### src/rtl/rob_client_arb.sv
// Shares one ROB request/response port pair between NREQ clients.
// Round-robin request arbitration; in-order responses are steered back by a tag FIFO.
module rob_client_arb #(
  parameter int NREQ    = 4,
  parameter int NWIDTH  = 2,
  parameter int AWIDTH  = 40,
  parameter int DWIDTH  = 32,
  parameter int PWIDTH  = 32,
  parameter int IDWIDTH = 16,
  parameter int DEPTH   = 16,
  parameter int DPTR    = 4,
  parameter int MAX_OUT = 8,
  parameter int CWIDTH  = 4
) (
  input  logic                    clk,
  input  logic                    rst_,
  input  logic [NREQ-1:0]         c_req_val,
  input  logic [NREQ*AWIDTH-1:0]  c_req_addr,
  input  logic [NREQ*IDWIDTH-1:0] c_req_ID,
  input  logic [NREQ*PWIDTH-1:0]  c_req_param,
  output logic [NREQ-1:0]         c_req_ready,
  output logic [NREQ-1:0]         c_rsp_val,
  output logic [DWIDTH-1:0]       c_rsp_data,
  output logic [IDWIDTH-1:0]      c_rsp_ID,
  output logic [PWIDTH-1:0]       c_rsp_param,
  input  logic [NREQ-1:0]         c_rsp_ready,
  output logic                    rob_req_val,
  output logic [AWIDTH-1:0]       rob_req_addr,
  output logic [IDWIDTH-1:0]      rob_req_ID,
  output logic [PWIDTH-1:0]       rob_req_param,
  input  logic                    rob_req_ready,
  input  logic                    rob_rsp_val,
  input  logic [DWIDTH-1:0]       rob_rsp_data,
  input  logic [IDWIDTH-1:0]      rob_rsp_ID,
  input  logic [PWIDTH-1:0]       rob_rsp_param,
  output logic                    rob_rsp_ready,
  output logic                    err_orphan,
  output logic [DPTR:0]           tag_cnt
);

  logic [NWIDTH-1:0] rr_pnt_r;
  logic [CWIDTH-1:0] out_cnt_r [NREQ];
  logic [NWIDTH-1:0] tag_mem_r [DEPTH];
  logic [DPTR-1:0]   wr_ptr_r;
  logic [DPTR-1:0]   rd_ptr_r;
  logic [DPTR:0]     tag_cnt_r;
  logic              err_orphan_r;

  logic [NREQ-1:0]   eligible_s;
  logic [NREQ-1:0]   gnt_s;
  logic [NREQ-1:0]   inc_s;
  logic [NREQ-1:0]   dec_s;
  logic [NWIDTH-1:0] gnt_idx_s;
  logic [NWIDTH-1:0] scan_idx_s;
  logic [NWIDTH-1:0] head_s;
  logic              found_s;
  logic              full_s;
  logic              empty_s;
  logic              req_hs_s;
  logic              rsp_hs_s;

  assign full_s   = (tag_cnt_r == (DPTR+1)'(DEPTH));
  assign empty_s  = (tag_cnt_r == {(DPTR+1){1'b0}});
  assign head_s   = tag_mem_r[rd_ptr_r];
  assign req_hs_s = rob_req_val & rob_req_ready;
  assign rsp_hs_s = rob_rsp_val & rob_rsp_ready;

  // Per-client eligibility and outstanding-counter update strobes
  always_comb begin
    eligible_s = {NREQ{1'b0}};
    inc_s      = {NREQ{1'b0}};
    dec_s      = {NREQ{1'b0}};
    for (int i = 0; i < NREQ; i++) begin
      eligible_s[i] = c_req_val[i] & (out_cnt_r[i] != CWIDTH'(MAX_OUT));
      inc_s[i]      = req_hs_s & (gnt_idx_s == NWIDTH'(i));
      dec_s[i]      = rsp_hs_s & (head_s == NWIDTH'(i));
    end
  end

  // Round-robin scan: first eligible client at or after rr_pnt, wrapping
  always_comb begin
    found_s    = 1'b0;
    gnt_idx_s  = {NWIDTH{1'b0}};
    scan_idx_s = {NWIDTH{1'b0}};
    for (int k = 0; k < NREQ; k++) begin
      scan_idx_s = rr_pnt_r + NWIDTH'(k);
      if (!found_s && eligible_s[scan_idx_s]) begin
        found_s   = 1'b1;
        gnt_idx_s = scan_idx_s;
      end else begin
        found_s   = found_s;
      end
    end
    if (found_s) begin
      gnt_s = NREQ'(1) << gnt_idx_s;
    end else begin
      gnt_s = {NREQ{1'b0}};
    end
  end

  // Request outputs are forced idle while reset is asserted
  assign rob_req_val   = rst_ & found_s & ~full_s;
  assign c_req_ready   = rst_ ? (gnt_s & {NREQ{~full_s & rob_req_ready}}) : {NREQ{1'b0}};
  assign rob_req_addr  = c_req_addr[gnt_idx_s*AWIDTH +: AWIDTH];
  assign rob_req_ID    = c_req_ID[gnt_idx_s*IDWIDTH +: IDWIDTH];
  assign rob_req_param = c_req_param[gnt_idx_s*PWIDTH +: PWIDTH];

  // Steer the response valid to the client recorded at the FIFO head
  always_comb begin
    c_rsp_val = {NREQ{1'b0}};
    if (rob_rsp_val && !empty_s) begin
      c_rsp_val[head_s] = 1'b1;
    end else begin
      c_rsp_val = {NREQ{1'b0}};
    end
  end

  assign rob_rsp_ready = ~empty_s & c_rsp_ready[head_s];
  assign c_rsp_data    = rob_rsp_data;
  assign c_rsp_ID      = rob_rsp_ID;
  assign c_rsp_param   = rob_rsp_param;
  assign err_orphan    = err_orphan_r;
  assign tag_cnt       = tag_cnt_r;

  // Tag FIFO, round-robin pointer and sticky orphan flag
  always_ff @(posedge clk or negedge rst_) begin
    if (!rst_) begin
      for (int d = 0; d < DEPTH; d++) begin
        tag_mem_r[d] <= {NWIDTH{1'b0}};
      end
      wr_ptr_r     <= {DPTR{1'b0}};
      rd_ptr_r     <= {DPTR{1'b0}};
      tag_cnt_r    <= {(DPTR+1){1'b0}};
      rr_pnt_r     <= {NWIDTH{1'b0}};
      err_orphan_r <= 1'b0;
    end else begin
      if (req_hs_s) begin
        tag_mem_r[wr_ptr_r] <= gnt_idx_s;
        wr_ptr_r            <= wr_ptr_r + 1'b1;
        rr_pnt_r            <= gnt_idx_s + 1'b1;
      end
      if (rsp_hs_s) begin
        rd_ptr_r <= rd_ptr_r + 1'b1;
      end
      case ({req_hs_s, rsp_hs_s})
        2'b10:   tag_cnt_r <= tag_cnt_r + 1'b1;
        2'b01:   tag_cnt_r <= tag_cnt_r - 1'b1;
        default: tag_cnt_r <= tag_cnt_r;
      endcase
      err_orphan_r <= err_orphan_r | (rob_rsp_val & empty_s);
    end
  end

  // Per-client outstanding counters
  always_ff @(posedge clk or negedge rst_) begin
    if (!rst_) begin
      for (int i = 0; i < NREQ; i++) begin
        out_cnt_r[i] <= {CWIDTH{1'b0}};
      end
    end else begin
      for (int i = 0; i < NREQ; i++) begin
        case ({inc_s[i], dec_s[i]})
          2'b10:   out_cnt_r[i] <= out_cnt_r[i] + 1'b1;
          2'b01:   out_cnt_r[i] <= out_cnt_r[i] - 1'b1;
          default: out_cnt_r[i] <= out_cnt_r[i];
        endcase
      end
    end
  end

endmodule

### config.mk
export PLATFORM = asap7
export DESIGN_NAME = rob_client_arb
export DESIGN_NICKNAME = d
export VERILOG_FILES = /design/src/rtl/rob_client_arb.sv
export SDC_FILE = /design/constraint.sdc
export NUM_CORES = 1
export LEC_CHECK = 0
export ABC_CLOCK_PERIOD_IN_PS = 914
export BUFFER_PORTS_ARGS = -buffer_cell BUFx2_ASAP7_75t_R
export CAP_MARGIN = 20
export CORE_MARGIN = 1
export CORE_UTILIZATION = 30
export CORNER = WC
export DETAILED_ROUTE_END_ITERATION = 8
export PLACE_DENSITY = 0.58
export SLEW_MARGIN = 20
export SYNTH_ARGS = -nofsm -noshare
export SYNTH_HDL_FRONTEND = slang
export SYNTH_SLANG_ARGS = --single-unit
### constraint.sdc
# times in ps, capacitances in fF
create_clock -name clk -period 914 [get_ports clk]
set_clock_uncertainty 15 [all_clocks]
set_input_delay 0 -clock clk [delete_from_list [all_inputs] [get_ports clk]]
set_output_delay 0 -clock clk [all_outputs]
set_load 0.5 [all_outputs]
==> summary.md, run 1 <==
The proportion of layout cells with a drive suffix above 1 is 0.659. The maximum single-stage delay on the critical path is 91 ps. Count of mapped cells out of synthesis: 1075.

The finished cells cover 155 um^2. STA puts the critical path data required time at 964 ps. The largest individual stage delay along the critical path comes from the cell FAx1_ASAP7_75t_R. Count of cell types in the netlist: 37.

The tools report the end of the worst register-to-register path as tag_cnt[2]. The largest fanout on the critical path is 20, and the number of cells traversed by the worst register-to-register path is 15. Headroom to the max-slew limit: 0.0291. The tools report the CTS H-tree depth as 3.

For the minimum setup slack among reg-to-reg paths, the log shows 74 ps. TritonCTS built the clock tree. STA classifies the critical path startpoint as a flop.

After synthesis, the largest family of logic cells by area is simple AND/OR/NAND/NOR gates. The power share of the combinational group is 0.770. Once placement finished, the instance area stood at 146 um^2. Half-perimeter wire length after placement: 3600 um. The worst hold path belongs to the class primary input to async pin.

The global placement routability congestion came out at 0.589. Summed over all nets, wire length on M4 after detailed routing comes to 861 um. In the routed design, unresolved DRC markers number 0. For the M3 wire length, the log shows 1750 um. After synthesis, the mean cell area works out to 0.108 um^2. The logs give 0.112 for the overall global routing resource usage and 628 for the number of top-level design ports.

The run gives 72 as the number of rows in the core area. By area the synthesized netlist is led by AND2x2_ASAP7_75t_R 21%, DFFASRHQNx1_ASAP7_75t_R 21%, AO21x1_ASAP7_75t_R 10%. The net switching share of the total power is 0.405, and the sum of overflow across all layers after global routing is 0. For the clock sink count, the log shows 64.

The tools report the critical path capture point type as a flop. The root buffer cell was BUFx4_ASAP7_75t_R. Dividing the detail-routed wire length by the instance count gives 2.74 um. The post-synthesis adder-cell area fraction came out at 0.0106. The leading area contributor after synthesis was AND2x2_ASAP7_75t_R. The run finished with clean final reports. The synthesized flop and latch total is 64.

The total setup buffers inserted after CTS was 0; the total iterations of the first detailed-routing run was 4. Traced cell by cell, the critical path runs through BUFx2 -> NAND2x1 -> OA211x2 -> OR4x1 -> NAND3x2 -> NOR3x1 -> AO22x2 -> OA21x2 -> NAND2x1 -> FAx1 -> INVx1 -> FAx1 -> NOR2x1 -> OAI21x1 -> AND3x1. The sequential share of power was 0.174. The power share of the clock group was 0.056. The length of routed wiring on M2 is 1570 um, and the final critical delay including setup and external delays is 840 ps. Before CTS, the worst setup slack after placement is 82.7 ps.

The simple-gate portion of the synthesized area is 0.386, and the first-iteration detailed-routing DRC count is 300. The beginning of the worst register-to-register path is rd_ptr_r[1]. The die is 21.6 um tall. In this run the power density over the cells is 5660 nW/um^2. For the internal power consumption, the log shows 0.521 mW. For the non-filler instance count after layout, the log shows 1711. The post-route antenna net violation count is 0, and the count of endpoints failing setup in the final report is 0. Transition time at the pin with the least slew margin: 311 ps.

The maximum root-to-sink buffer count was 2; the final-layout worst hold slack was 2.79 ps. The number of warnings printed during yosys synthesis was 1; the arrival time reported for the critical path endpoint was 890 ps. The mapped netlist covers 116 um^2. The net count of the finished layout is 2012. The worst path meets setup with 74.0 ps of slack. For the detailed-route via count, the log shows 12200. The tools report the post-cts resize count as 0. For the leakage component of the power, the log shows 1750 nW. The sequential cell area fraction in the yosys report is 0.210, and the final clock period utilization by the worst path is 0.919. Clock latency on the worst-skew pair, taken at its later pin, is 92 ps. Setup repair after global routing left no endpoint under its margin.

The final hold violation count was 0; the via count of the first global-routing pass was 11100. The total of max-cap violations was 0; the area of the placeable core was 381 um^2. The die covers 468 um^2. Summed over all layers, the routed wires come to 4680 um. Based on the critical path, the design can be clocked at up to 1190 MHz.

Overall power consumption after layout is estimated at 0.879 mW. 0 antenna diodes ended up in the layout. For this design the total switching power over the nets is 0.356 mW.

The tools report the first-pass GRT wire length as 6470 um. The xor and xnor area share after synthesis is 0.0360, and the compound-cell area share of the yosys netlist is 0.237. The type of the worst setup path was flop to flop.

The clock edge transition at the registers on the reported setup and hold paths works out to 36 ps. Buffers inserted during clock tree synthesis total 9. The area growth from synthesis to layout is 34.2%.

Using the TritonRoute via totals, the vias-per-cell ratio works out to 7.14. The number of buffers added on ports is 467, and the setup TNS is 0 ps. The post-placement cell count is 1604, and the peak ir drop on the vdd network is 0.00178 V. Initial standard-cell utilization of the core: 0.304. The die is 21.6 um wide. Counting the fill cells in the layout gives 2029. The number of pins with negative max-slew slack in the final report was 0; the top cell type's share of synthesized area was 0.214. The logs give 0.408 for the final core area utilization and 116 for the largest net degree at the start of global routing. The quantity of hold-fixing buffers added after cts is 88.
[state kept, by name, indices dropped and copies added (netlist names)]
register / count
tag_mem_r: 32
out_cnt_r: 16
tag_cnt: 5
rd_ptr_r: 4
wr_ptr_r: 4
rr_pnt_r: 2
err_orphan: 1
[final cells by class]
class	instances	area, um^2	share of cell area
inverter	44	1.94	0.0125
multi-input combinational	806	77.6	0.500
timing repair buffer	573	42.8	0.275
tap	144	4.20	0.0270
tie	64	2.80	0.0180
clock inverter	5	0.452	0.00291
sequential	64	24.3	0.156
clock buffer	11	1.33	0.00854
[cell usage in the layout, fill, tap and decap left out, types with 6 or more instances in the layout]
master                   synthesis  layout
AND2x2_ASAP7_75t_R             283     283
AND3x1_ASAP7_75t_R              18      18
AND4x1_ASAP7_75t_R               6       6
AO21x1_ASAP7_75t_R             132     132
BUFx2_ASAP7_75t_R              155     563
BUFx4_ASAP7_75t_R                0       9
DFFASRHQNx1_ASAP7_75t_R         64      64
FAx1_ASAP7_75t_R                 6       6
INVx1_ASAP7_75t_R               43      43
NAND2x1_ASAP7_75t_R             27      27
NOR2x1_ASAP7_75t_R              38      38
OA211x2_ASAP7_75t_R             15      15
OA21x2_ASAP7_75t_R             111     111
OAI21x1_ASAP7_75t_R              7       7
OR3x1_ASAP7_75t_R               96      96
OR5x1_ASAP7_75t_R                7       7
TIEHIx1_ASAP7_75t_R              1      64
XNOR2x2_ASAP7_75t_R             24      24
[cell usage after synthesis (all sizes together)]
library cell and number:
AO31 1, BUF 160, NOR2 38, OR2 2, NAND3 5, XNOR2 24, OA211 15, AOI22 3
XOR2 2, NOR3 5, OR4 5, FA 6, OA21 111, INV 44, TIEHI 1, AND5 4
AND3 18, OA22 1, AO22 3, AOI21 1, AOI221 1, DFFASRHQN 64, OA33 1, OR5 7
AO221 1, OAI21 7, NAND2 27, AND2 283, AND4 6, AOI211 1, OR3 96, AO21 132
[worst max path at each step]
stage | slack [ps] | start | cells past startpoint | end
after floorplan | 65 | rd_ptr_r[0] | 18 | tag_cnt[3]
after global placement | 86 | rd_ptr_r[1] | 15 | tag_cnt[2]
after detailed placement | 83 | rd_ptr_r[1] | 15 | tag_cnt[2]
after CTS | 77 | rd_ptr_r[1] | 15 | tag_cnt[2]
after global routing | 42 | rd_ptr_r[1] | 15 | tag_cnt[2]
final | 74 | rd_ptr_r[1] | 15 | tag_cnt[2]
[power groups by stage]
stage                     clock network, mW  logic (mW)  registers [mW]
final                                0.0494       0.677           0.153
after global routing                 0.0525       0.709           0.155
after floorplan                           0       0.526           0.143
after global placement                    0       0.659           0.154
after detailed placement                  0       0.659           0.154
after CTS                            0.0500       0.670           0.153
[per-layer routing]
layer  part of all wire  global-route usage  up-vias
M1                    -                   -     4408
M2                 0.34               0.243     6169
M3                 0.37               0.181     1199
M4                 0.18              0.0728      431
M5                 0.11              0.0624        4
M6              0.00021                   0        0
M7                    0                   0        -
[logic make-up after synthesis]
kind of cell / Yosys count
AO/OA/AOI/OAI: 278
AND/OR/NAND/NOR: 496
flip-flops: 64
adder cells (fa/ha/maj): 6
other: 1
XOR/XNOR: 26
buffers and inverters: 204
[critical path, delay by kind of cell, from the launching register on]
| kind | cells | cell delay, ps |
|---|---|---|
| buffers and inverters | 2 | 116 |
| AO/OA/AOI/OAI | 4 | 174 |
| flip-flops | 1 | 84 |
| adder cells (fa/ha/maj) | 2 | 129 |
| AND/OR/NAND/NOR | 7 | 292 |
No activity file was read; power rests on OpenSTA's default activity.
==> inputs of run 2 (changes only) <==
--- a/config.mk
+++ b/config.mk
@@ -12,7 +12,7 @@
 export CORE_UTILIZATION = 30
 export CORNER = WC
 export DETAILED_ROUTE_END_ITERATION = 8
-export PLACE_DENSITY = 0.58
+export PLACE_DENSITY_LB_ADDON = 0.08
 export SLEW_MARGIN = 20
 export SYNTH_ARGS = -nofsm -noshare
 export SYNTH_HDL_FRONTEND = slang
==> summary.md, run 2 (synthesis gave the netlist of run 1 again) <==
The transition time at the pin with the least slew margin is 224 ps (was 311 ps). The largest net degree at the start of global routing is 103 (was 116). Power share of the combinational group: 0.770 (about the same).

The mean number of vias per cell came out at 6.93 (was 7.14). The most common cell type on the critical path was OA21x2_ASAP7_75t_R. Type of the worst setup path: flop to output port (was flop to flop). The logs give 2 (unchanged) for the maximum root-to-sink buffer count and 4 (unchanged) for the total iterations of the first detailed-routing run.

The count of endpoints failing setup in the final report was 0 (unchanged). The post-route antenna net violation count is 0 (unchanged). The global placement routability congestion is 0.582 (was 0.589). Final hold violation count: 0 (unchanged). Setup repair after global routing left no endpoint under its margin.

For the overall global routing resource usage, the log shows 0.115 (was 0.112). Along the worst hold path, the cell count comes to 5. The run finished with clean final reports. The final critical delay including setup and external delays came out at 861 ps (was 840 ps).

The topmost layer with routed signal wires is M5 (was M6). The peak ir drop on the vdd network was 0.00168 V (was 0.00178 V); the number of pins with negative max-slew slack in the final report was 0 (unchanged). The tools report the leakage component of the power as 1770 nW (was 1750 nW). The library cell contributing the largest single delay on the critical path was DFFASRHQNx1_ASAP7_75t_R (was FAx1_ASAP7_75t_R). The clock latency on the worst-skew pair is 94 ps (was 92 ps).

The tools report the number of fill cells as 2159 (was 2029). Half-perimeter wire length after placement: 3690 um (was 3600 um). The length of routed wiring on M2 was 1690 um (was 1570 um); the flip-flop count of the largest register, all copies and words added was 32 (unchanged). The logs give 73 ps (was 74 ps) for the minimum setup slack among reg-to-reg paths and 11900 (was 12200) for the detailed-route via count. Horizontal die dimension: 21.6 um (unchanged).

For the area taken by flip-flops and latches, the log shows 24.3 um^2 (unchanged). The path class of the lowest-slack min-delay path is primary input to flop (was primary input to async pin). Beginning of the worst register-to-register path: rd_ptr_r[1] (unchanged). The total setup buffers inserted after CTS was 0 (unchanged); the sequential share of power was 0.173 (was 0.174).

The number of rows in the core area is 72 (unchanged), and the switching power summed over all nets is 0.353 mW (was 0.356 mW). The power density of the placed cells was 5640 nW/um^2 (was 5660 nW/um^2); the power share of the clock group was 0.057 (was 0.056). For the critical path required time, the log shows 899 ps (was 964 ps). The cell family contributing the most delay on the critical path is buffers and inverters (was simple AND/OR/NAND/NOR gates). The logs give 77.6 um^2 (unchanged) for the footprint of the multi-input gates and 226 (was 300) for the first-iteration detailed-routing DRC count. Crit-path cells: NAND3x1 -> OA21x2 -> AND2x2 -> OA21x2 -> AOI221x1 -> BUFx5 -> BUFx16f -> BUFx16f -> BUFx3 -> AND2x2 -> OR3x1 -> OA21x2 -> BUFx2 (was BUFx2 -> NAND2x1 -> OA211x2 -> OR4x1 -> NAND3x2 -> NOR3x1 -> AO22x2 -> OA21x2 -> NAND2x1 -> FAx1 -> INVx1 -> FAx1 -> NOR2x1 -> OAI21x1 -> AND3x1). The run gives 0 (unchanged) as the sum of overflow across all layers after global routing. The end of the worst register-to-register path is tag_cnt[2] (unchanged).

The tools report the headroom to the max-slew limit as 0.300 (was 0.0291). The root buffer cell was BUFx4_ASAP7_75t_R (unchanged). Floorplan die area: 468 um^2 (unchanged). The tools report the critical path capture point type as an output port (was a flop).

The run gives 81.9 ps (was 82.7 ps) as the pre-CTS setup slack. The tools report the type of element launching the critical path as a flop (unchanged). The final worst-path setup slack was 52.8 ps (was 74.0 ps); the CTS H-tree depth was 3 (unchanged). The logs give 846 ps (was 890 ps) for the arrival time reported for the critical path endpoint and 11000 (was 11100) for the via count of the first global-routing pass. Area of the placeable core: 381 um^2 (unchanged).

TritonCTS built the clock tree. The number of cells traversed by the worst register-to-register path was 15 (unchanged). Total of max-cap violations: 0 (unchanged). The critical hold path startpoint was c_req_val[3]. The number of buffers created by CTS came out at 9 (unchanged).

The tools report the fmax as 1160 MHz (was 1190 MHz). The clock edge transition at the registers on the reported setup and hold paths was 36 ps (about the same); the height of the chip was 21.6 um (unchanged). The initial standard-cell utilization of the core is 0.304 (unchanged), and the area added between synthesis and finish is 34.8% (was 34.2%).

The setup TNS was 0 ps (unchanged); the post-cts resize count was 0 (unchanged). The post-route DRC violation count was 0 (unchanged). The tools report the clock sink count as 64 (unchanged). The proportion of layout cells with a drive suffix above 1 works out to 0.660 (was 0.659). The detailed-route wire length per cell works out to 2.78 um (was 2.74 um). M3 wire length: 1840 um (was 1750 um).

The number of buffers added on ports came out at 467 (unchanged). Most frequent cells in the layout: 564 x BUFx2_ASAP7_75t_R, 283 x AND2x2_ASAP7_75t_R, 132 x AO21x1_ASAP7_75t_R (was 563 x BUFx2_ASAP7_75t_R, 283 x AND2x2_ASAP7_75t_R, 132 x AO21x1_ASAP7_75t_R). The net switching share of the total power came out at 0.401 (was 0.405).

The endpoint of the worst hold path was tag_mem_r[5]. The number of top-level design ports is 628 (unchanged). The M4 routed wirelength was 780 um (was 861 um).

The largest fanout on the critical path was 53 (was 20). Largest register by flop count: tag_mem_r (unchanged). The tools report the first-pass GRT wire length as 6600 um (was 6470 um).

The commonest non-fill, non-tap cell in the layout was BUFx2_ASAP7_75t_R (unchanged). The total wire length was 4770 um (was 4680 um). The number of buffer and inverter stages on the critical path was 5 (was 2). The logs give 0 (unchanged) for the number of antenna diodes and 0.526 mW (was 0.521 mW) for the internal power consumption.

The final clock period utilization by the worst path works out to 0.942 (was 0.919). The maximum single-stage delay on the critical path works out to 120 ps (was 91 ps). The net count reported at finish was 2017 (was 2012).
-- run 2: cell count changes in the layout (fill, tap and decap cells not counted) --
cell	before	now
BUFx6f_ASAP7_75t_R	2	0
BUFx3_ASAP7_75t_R	2	4
INVx3_ASAP7_75t_R	1	0
BUFx10_ASAP7_75t_R	2	3
INVx4_ASAP7_75t_R	2	1
BUFx5_ASAP7_75t_R	3	4
BUFx8_ASAP7_75t_R	0	2
BUFx12f_ASAP7_75t_R	1	2
BUFx2_ASAP7_75t_R	563	564
-- run 2: repair_timing --
action                                  CTS  global route
endpoints found under the setup margin    0             0
hold endpoints to repair                146             4
hold buffers                             86             1
-- run 2: final cells by class --
type / instances / area share
clock buffers: 12 / 0.00944
repair buffers: 578 / 0.279
clock inverters: 3 / 0.00187
well taps: 144 / 0.0269
flip-flops and latches: 64 / 0.155
inverters: 44 / 0.0124
multi-input cells: 806 / 0.497
tie cells: 64 / 0.0179
-- run 2: metal layers --
metal	vias to the layer above	global-route usage
M7	-	0
M1	4417	-
M2	6095	0.247
M5	0	0.0565
M3	965	0.193
M4	416	0.0762
M6	0	0
-- run 2: worst max-delay path by stage --
stage,startpoint,endpoint,cells past startpoint
6_report,out_cnt_r[12],rob_req_param[1],13
5_1_grt,out_cnt_r[12],rob_req_ID[9],13
4_1_cts,out_cnt_r[12],rob_req_ID[9],11
3_5_place_dp,rd_ptr_r[1],tag_cnt[2],15
3_3_place_gp,rd_ptr_r[1],tag_cnt[2],15
2_1_floorplan,rd_ptr_r[0],tag_cnt[3],18
-- run 2: worst min-delay path: cells and delay by family --
kind            cells  cell delay, ps
compound gates      3              95
simple gates        1              16
buf+inv             1              26
-- run 2: through the flow --
step                hold slack [ps]  power [mW]  utilization  instances  cell area [um^2]
floorplan                     -43.2       0.668            -       1138               118
global placement              -15.0       0.817        0.384       1607               146
detailed placement            -15.0       0.816        0.384       1607               146
CTS                            1.01       0.874        0.405       1708               154
global route                  0.206       0.922        0.410       1715               156
finish                         4.21       0.881        0.410       1715               156
-- run 2: power groups by stage --
stage | Clock, mW | Sequential [mW] | Combinational (mW)
finish | 0.0501 | 0.153 | 0.678
detailed placement | 0 | 0.154 | 0.662
floorplan | 0 | 0.143 | 0.526
global route | 0.0531 | 0.156 | 0.713
CTS | 0.0510 | 0.153 | 0.670
global placement | 0 | 0.155 | 0.662
==> inputs of run 3 (changes only) <==
--- a/config.mk
+++ b/config.mk
@@ -5,6 +5,7 @@
 export SDC_FILE = /design/constraint.sdc
 export NUM_CORES = 1
 export LEC_CHECK = 0
+export ABC_AREA = 1
 export ABC_CLOCK_PERIOD_IN_PS = 914
 export BUFFER_PORTS_ARGS = -buffer_cell BUFx2_ASAP7_75t_R
 export CAP_MARGIN = 20
@@ -12,6 +13,7 @@
 export CORE_UTILIZATION = 30
 export CORNER = WC
 export DETAILED_ROUTE_END_ITERATION = 8
+export MAX_ROUTING_LAYER = M5
 export PLACE_DENSITY_LB_ADDON = 0.08
 export SLEW_MARGIN = 20
 export SYNTH_ARGS = -nofsm -noshare
==> summary.md, run 3 <==
Leading post-synthesis cells by instance count: 136 x BUFx2_ASAP7_75t_R, 131 x OAI21x1_ASAP7_75t_R, 130 x AOI21x1_ASAP7_75t_R (was 283 x AND2x2_ASAP7_75t_R, 155 x BUFx2_ASAP7_75t_R, 132 x AO21x1_ASAP7_75t_R). The run gives 2032 (was 2017) as the net count reported at finish. Total of max-cap violations: 0 (unchanged). The area added between synthesis and finish works out to 34.0% (was 34.8%). The number of top-level design ports was 628 (unchanged). The final clock period utilization by the worst path was 0.961 (was 0.942); the minimum setup slack among reg-to-reg paths was 92 ps (was 73 ps).

The number of fill cells is 2385 (was 2159). The run gives 3 (unchanged) as the CTS H-tree depth. The flow ran to the end, and the final reports show no timing, DRC or antenna violations. Type of the worst setup path: flop to output port (unchanged).

The tools report the critical path required time as 899 ps (about the same). The fraction of registers with async set or reset after synthesis came out at 1.00 (unchanged). The proportion of layout cells with a drive suffix above 1 was 0.434 (was 0.660). The top cell type's share of synthesized area works out to 0.195 (was 0.214). The count of mapped cells out of synthesis was 1066 (was 1075). The library cell contributing the largest single delay on the critical path was DFFASRHQNx1_ASAP7_75t_R (unchanged). Detailed-route wire length per cell: 3.16 um (was 2.78 um).

The run gives 0 (unchanged) as the post-cts resize count. The area of the placeable core was 412 um^2 (was 381 um^2); the post-route DRC violation count was 0 (unchanged). The leading area contributor after synthesis is DFFASRHQNx1_ASAP7_75t_R (was AND2x2_ASAP7_75t_R). The via count of the first global-routing pass was 11900 (was 11000); the largest fanout on the critical path was 30 (was 53). Setup repair after global routing left no endpoint under its margin. The tools report the critical path capture point type as an output port (unchanged).

The tools report the post-route antenna net violation count as 0 (unchanged). The final hold violation count came out at 0 (unchanged). The tools report the initial standard-cell utilization of the core as 0.302 (was 0.304). The global-route M3 utilization was 0.211 (was 0.193); the mean area per synthesized cell was 0.117 um^2 (was 0.108 um^2). The run gives 0.166 (was 0.115) as the overall global routing resource usage. Flip-flop count of the largest register, all copies and words added: 32 (unchanged). The most used flip-flop cell after synthesis was DFFASRHQNx1_ASAP7_75t_R (unchanged). The final critical delay including setup and external delays is 878 ps (was 861 ps). The number of buffers added on ports works out to 467 (unchanged). The beginning of the worst register-to-register path is rr_pnt_r[0] (was rd_ptr_r[1]). Most frequently used cell type in the post-synthesis netlist: BUFx2_ASAP7_75t_R (was AND2x2_ASAP7_75t_R). The end of the worst register-to-register path is out_cnt_r[10] (was tag_cnt[2]). The number of pins with negative max-slew slack in the final report is 0 (unchanged), and the fmax is 1140 MHz (was 1160 MHz). The half-perimeter wire length after placement is 4550 um (was 3690 um). The largest net degree at the start of global routing is 75 (was 103), and the total wire length is 5480 um (was 4770 um). The clock edge transition at the registers on the reported setup and hold paths works out to 35 ps (was 36 ps). TritonCTS built the clock tree. The commonest non-fill, non-tap cell in the layout is BUFx2_ASAP7_75t_R (unchanged). The largest register by flop count was tag_mem_r (unchanged). Path class of the lowest-slack min-delay path: primary input to async pin (was primary input to flop). The count of cell types in the netlist is 32 (was 37). The tools report the sum of overflow across all layers after global routing as 0 (unchanged). The clock sink count came out at 64 (unchanged).

The clock latency on the worst-skew pair came out at 93 ps (was 94 ps). Count of endpoints failing setup in the final report: 0 (unchanged). Crit-path cells: BUFx3 -> XOR2x2 -> INVx2 -> NAND2x2 -> NAND2x2 -> OAI21x1 -> OAI21x1 -> NAND2x1 -> INVx5 -> BUFx6f -> AOI22x1 -> OAI21x1 -> BUFx2 (was NAND3x1 -> OA21x2 -> AND2x2 -> OA21x2 -> AOI221x1 -> BUFx5 -> BUFx16f -> BUFx16f -> BUFx3 -> AND2x2 -> OR3x1 -> OA21x2 -> BUFx2). For the global placement routability congestion, the log shows 0.721 (was 0.582). The horizontal die dimension works out to 22.4 um (was 21.6 um).

The tools report the number of buffers created by CTS as 9 (unchanged). The synthesized flop and latch total is 64 (unchanged), and the M2 demand-to-capacity share in global routing is 0.261 (was 0.247). The most crowded layer after global routing is M2 (unchanged). Arrival time reported for the critical path endpoint: 863 ps (was 846 ps).

The final-layout worst hold slack is 1.96 ps (was 4.21 ps), and the headroom to the max-slew limit is 0.266 (was 0.300). Root buffer cell: BUFx4_ASAP7_75t_R (unchanged). The tools report the first-iteration detailed-routing DRC count as 238 (was 226).

The tools report the setup TNS as 0 ps (unchanged). The number of rows in the core area is 75 (was 72), and the mean number of vias per cell is 7.24 (was 6.93). The logs give 0.114 (was 0.0762) for the M4 track demand over resource and 0.195 (was 0.210) for the sequential cell area fraction in the yosys report. Most frequent cells in the layout: 573 x BUFx2_ASAP7_75t_R, 131 x OAI21x1_ASAP7_75t_R, 130 x AOI21x1_ASAP7_75t_R (was 564 x BUFx2_ASAP7_75t_R, 283 x AND2x2_ASAP7_75t_R, 132 x AO21x1_ASAP7_75t_R). The number of antenna diodes is 0 (unchanged), and the number of cells traversed by the worst register-to-register path is 15 (unchanged). The height of the chip came out at 22.4 um (was 21.6 um). The transition time at the pin with the least slew margin was 235 ps (was 224 ps). The run gives 4 (unchanged) as the total iterations of the first detailed-routing run. The tools report the type of element launching the critical path as a flop (unchanged).

The run gives 2 (unchanged) as the maximum root-to-sink buffer count. Top cells by area in the synthesized netlist: DFFASRHQNx1_ASAP7_75t_R 19%, OAI21x1_ASAP7_75t_R 12%, AOI21x1_ASAP7_75t_R 12% (was AND2x2_ASAP7_75t_R 21%, DFFASRHQNx1_ASAP7_75t_R 21%, AO21x1_ASAP7_75t_R 10%). The most common cell type on the critical path is OAI21x1_ASAP7_75t_R (was OA21x2_ASAP7_75t_R).

The first-pass GRT wire length came out at 7700 um (was 6600 um). The tools report the floorplan die area as 501 um^2 (was 468 um^2). The post-synth design cell area is 125 um^2 (was 116 um^2), and the maximum single-stage delay on the critical path is 125 ps (was 120 ps). The run gives 12600 (was 11900) as the detailed-route via count.

For the number of warnings printed during yosys synthesis, the log shows 1 (unchanged).
==> run 3: cells by family (layout without fill, tap and decap cells) <==
logic type	count (synthesis)	count (layout)	share of synthesized area
DFF	64	64	0.195
other	1	64	0.000351
adders and majority gates	6	6	0.00982
xor gates and xnor gates	16	16	0.0208
buffers and inverters	254	710	0.134
and+or+nand+nor	325	326	0.251
AOI/OAI and AO/OA	400	400	0.389
==> run 3: area by class of cell <==
cell class	count	area (um^2)	area share
clock buffer	14	1.75	0.0105
inverter	103	4.81	0.0288
clock inverter	1	0.0875	0.000524
timing repair buffer	592	45.2	0.271
tap	150	4.37	0.0262
multi-input combinational	748	83.7	0.501
sequential	64	24.3	0.145
tie	64	2.80	0.0168
==> run 3: routing by layer <==
layer	vias up	wire length, um
M1	4531	-
M2	6554	1930
M3	1066	2170
M4	413	1010
M5	0	381
M6	0	0
M7	-	0
==> run 3: how the worst max path moves through the flow <==
stage | start | to | slack (ps)
after floorplan | rd_ptr_r[0] | tag_cnt[3] | 153
after global placement | rr_pnt_r[0] | out_cnt_r[10] | 113
after detailed placement | rr_pnt_r[0] | out_cnt_r[10] | 107
after CTS | rr_pnt_r[0] | rob_req_addr[18] | 14
after global routing | out_cnt_r[8] | rob_req_ID[1] | 2
final | rr_pnt_r[0] | rob_req_ID[1] | 36
==> run 3: metrics by stage <==
stage	area, um^2	setup slack, ps	instances	utilization
3_5_place_dp	156	107	1621	0.379
2_1_floorplan	127	153	1129	-
6_report	167	35.9	1736	0.405
5_1_grt	167	2.26	1736	0.405
3_3_place_gp	156	113	1621	0.379
4_1_cts	165	14.0	1726	0.400
==> run 3: worst max-delay path, delay by kind of cell (launching register included) <==
kind / cells / cell delay (ps)
AOI/OAI and AO/OA: 4 / 208
xor gates and xnor gates: 1 / 65
buffers and inverters: 5 / 224
DFF: 1 / 125
and+or+nand+nor: 3 / 119
==> run 3: timing repair <==
item                       in CTS  in global routing
setup endpoints to repair       0                 29
hold endpoints to repair      108                  0
setup buffers                   0                  4
hold buffers                   90                  0
Power of run 3 is left out: the tool's default activity adds up to more than one toggle a clock period on the data nets, which glitch-free logic cannot reach.
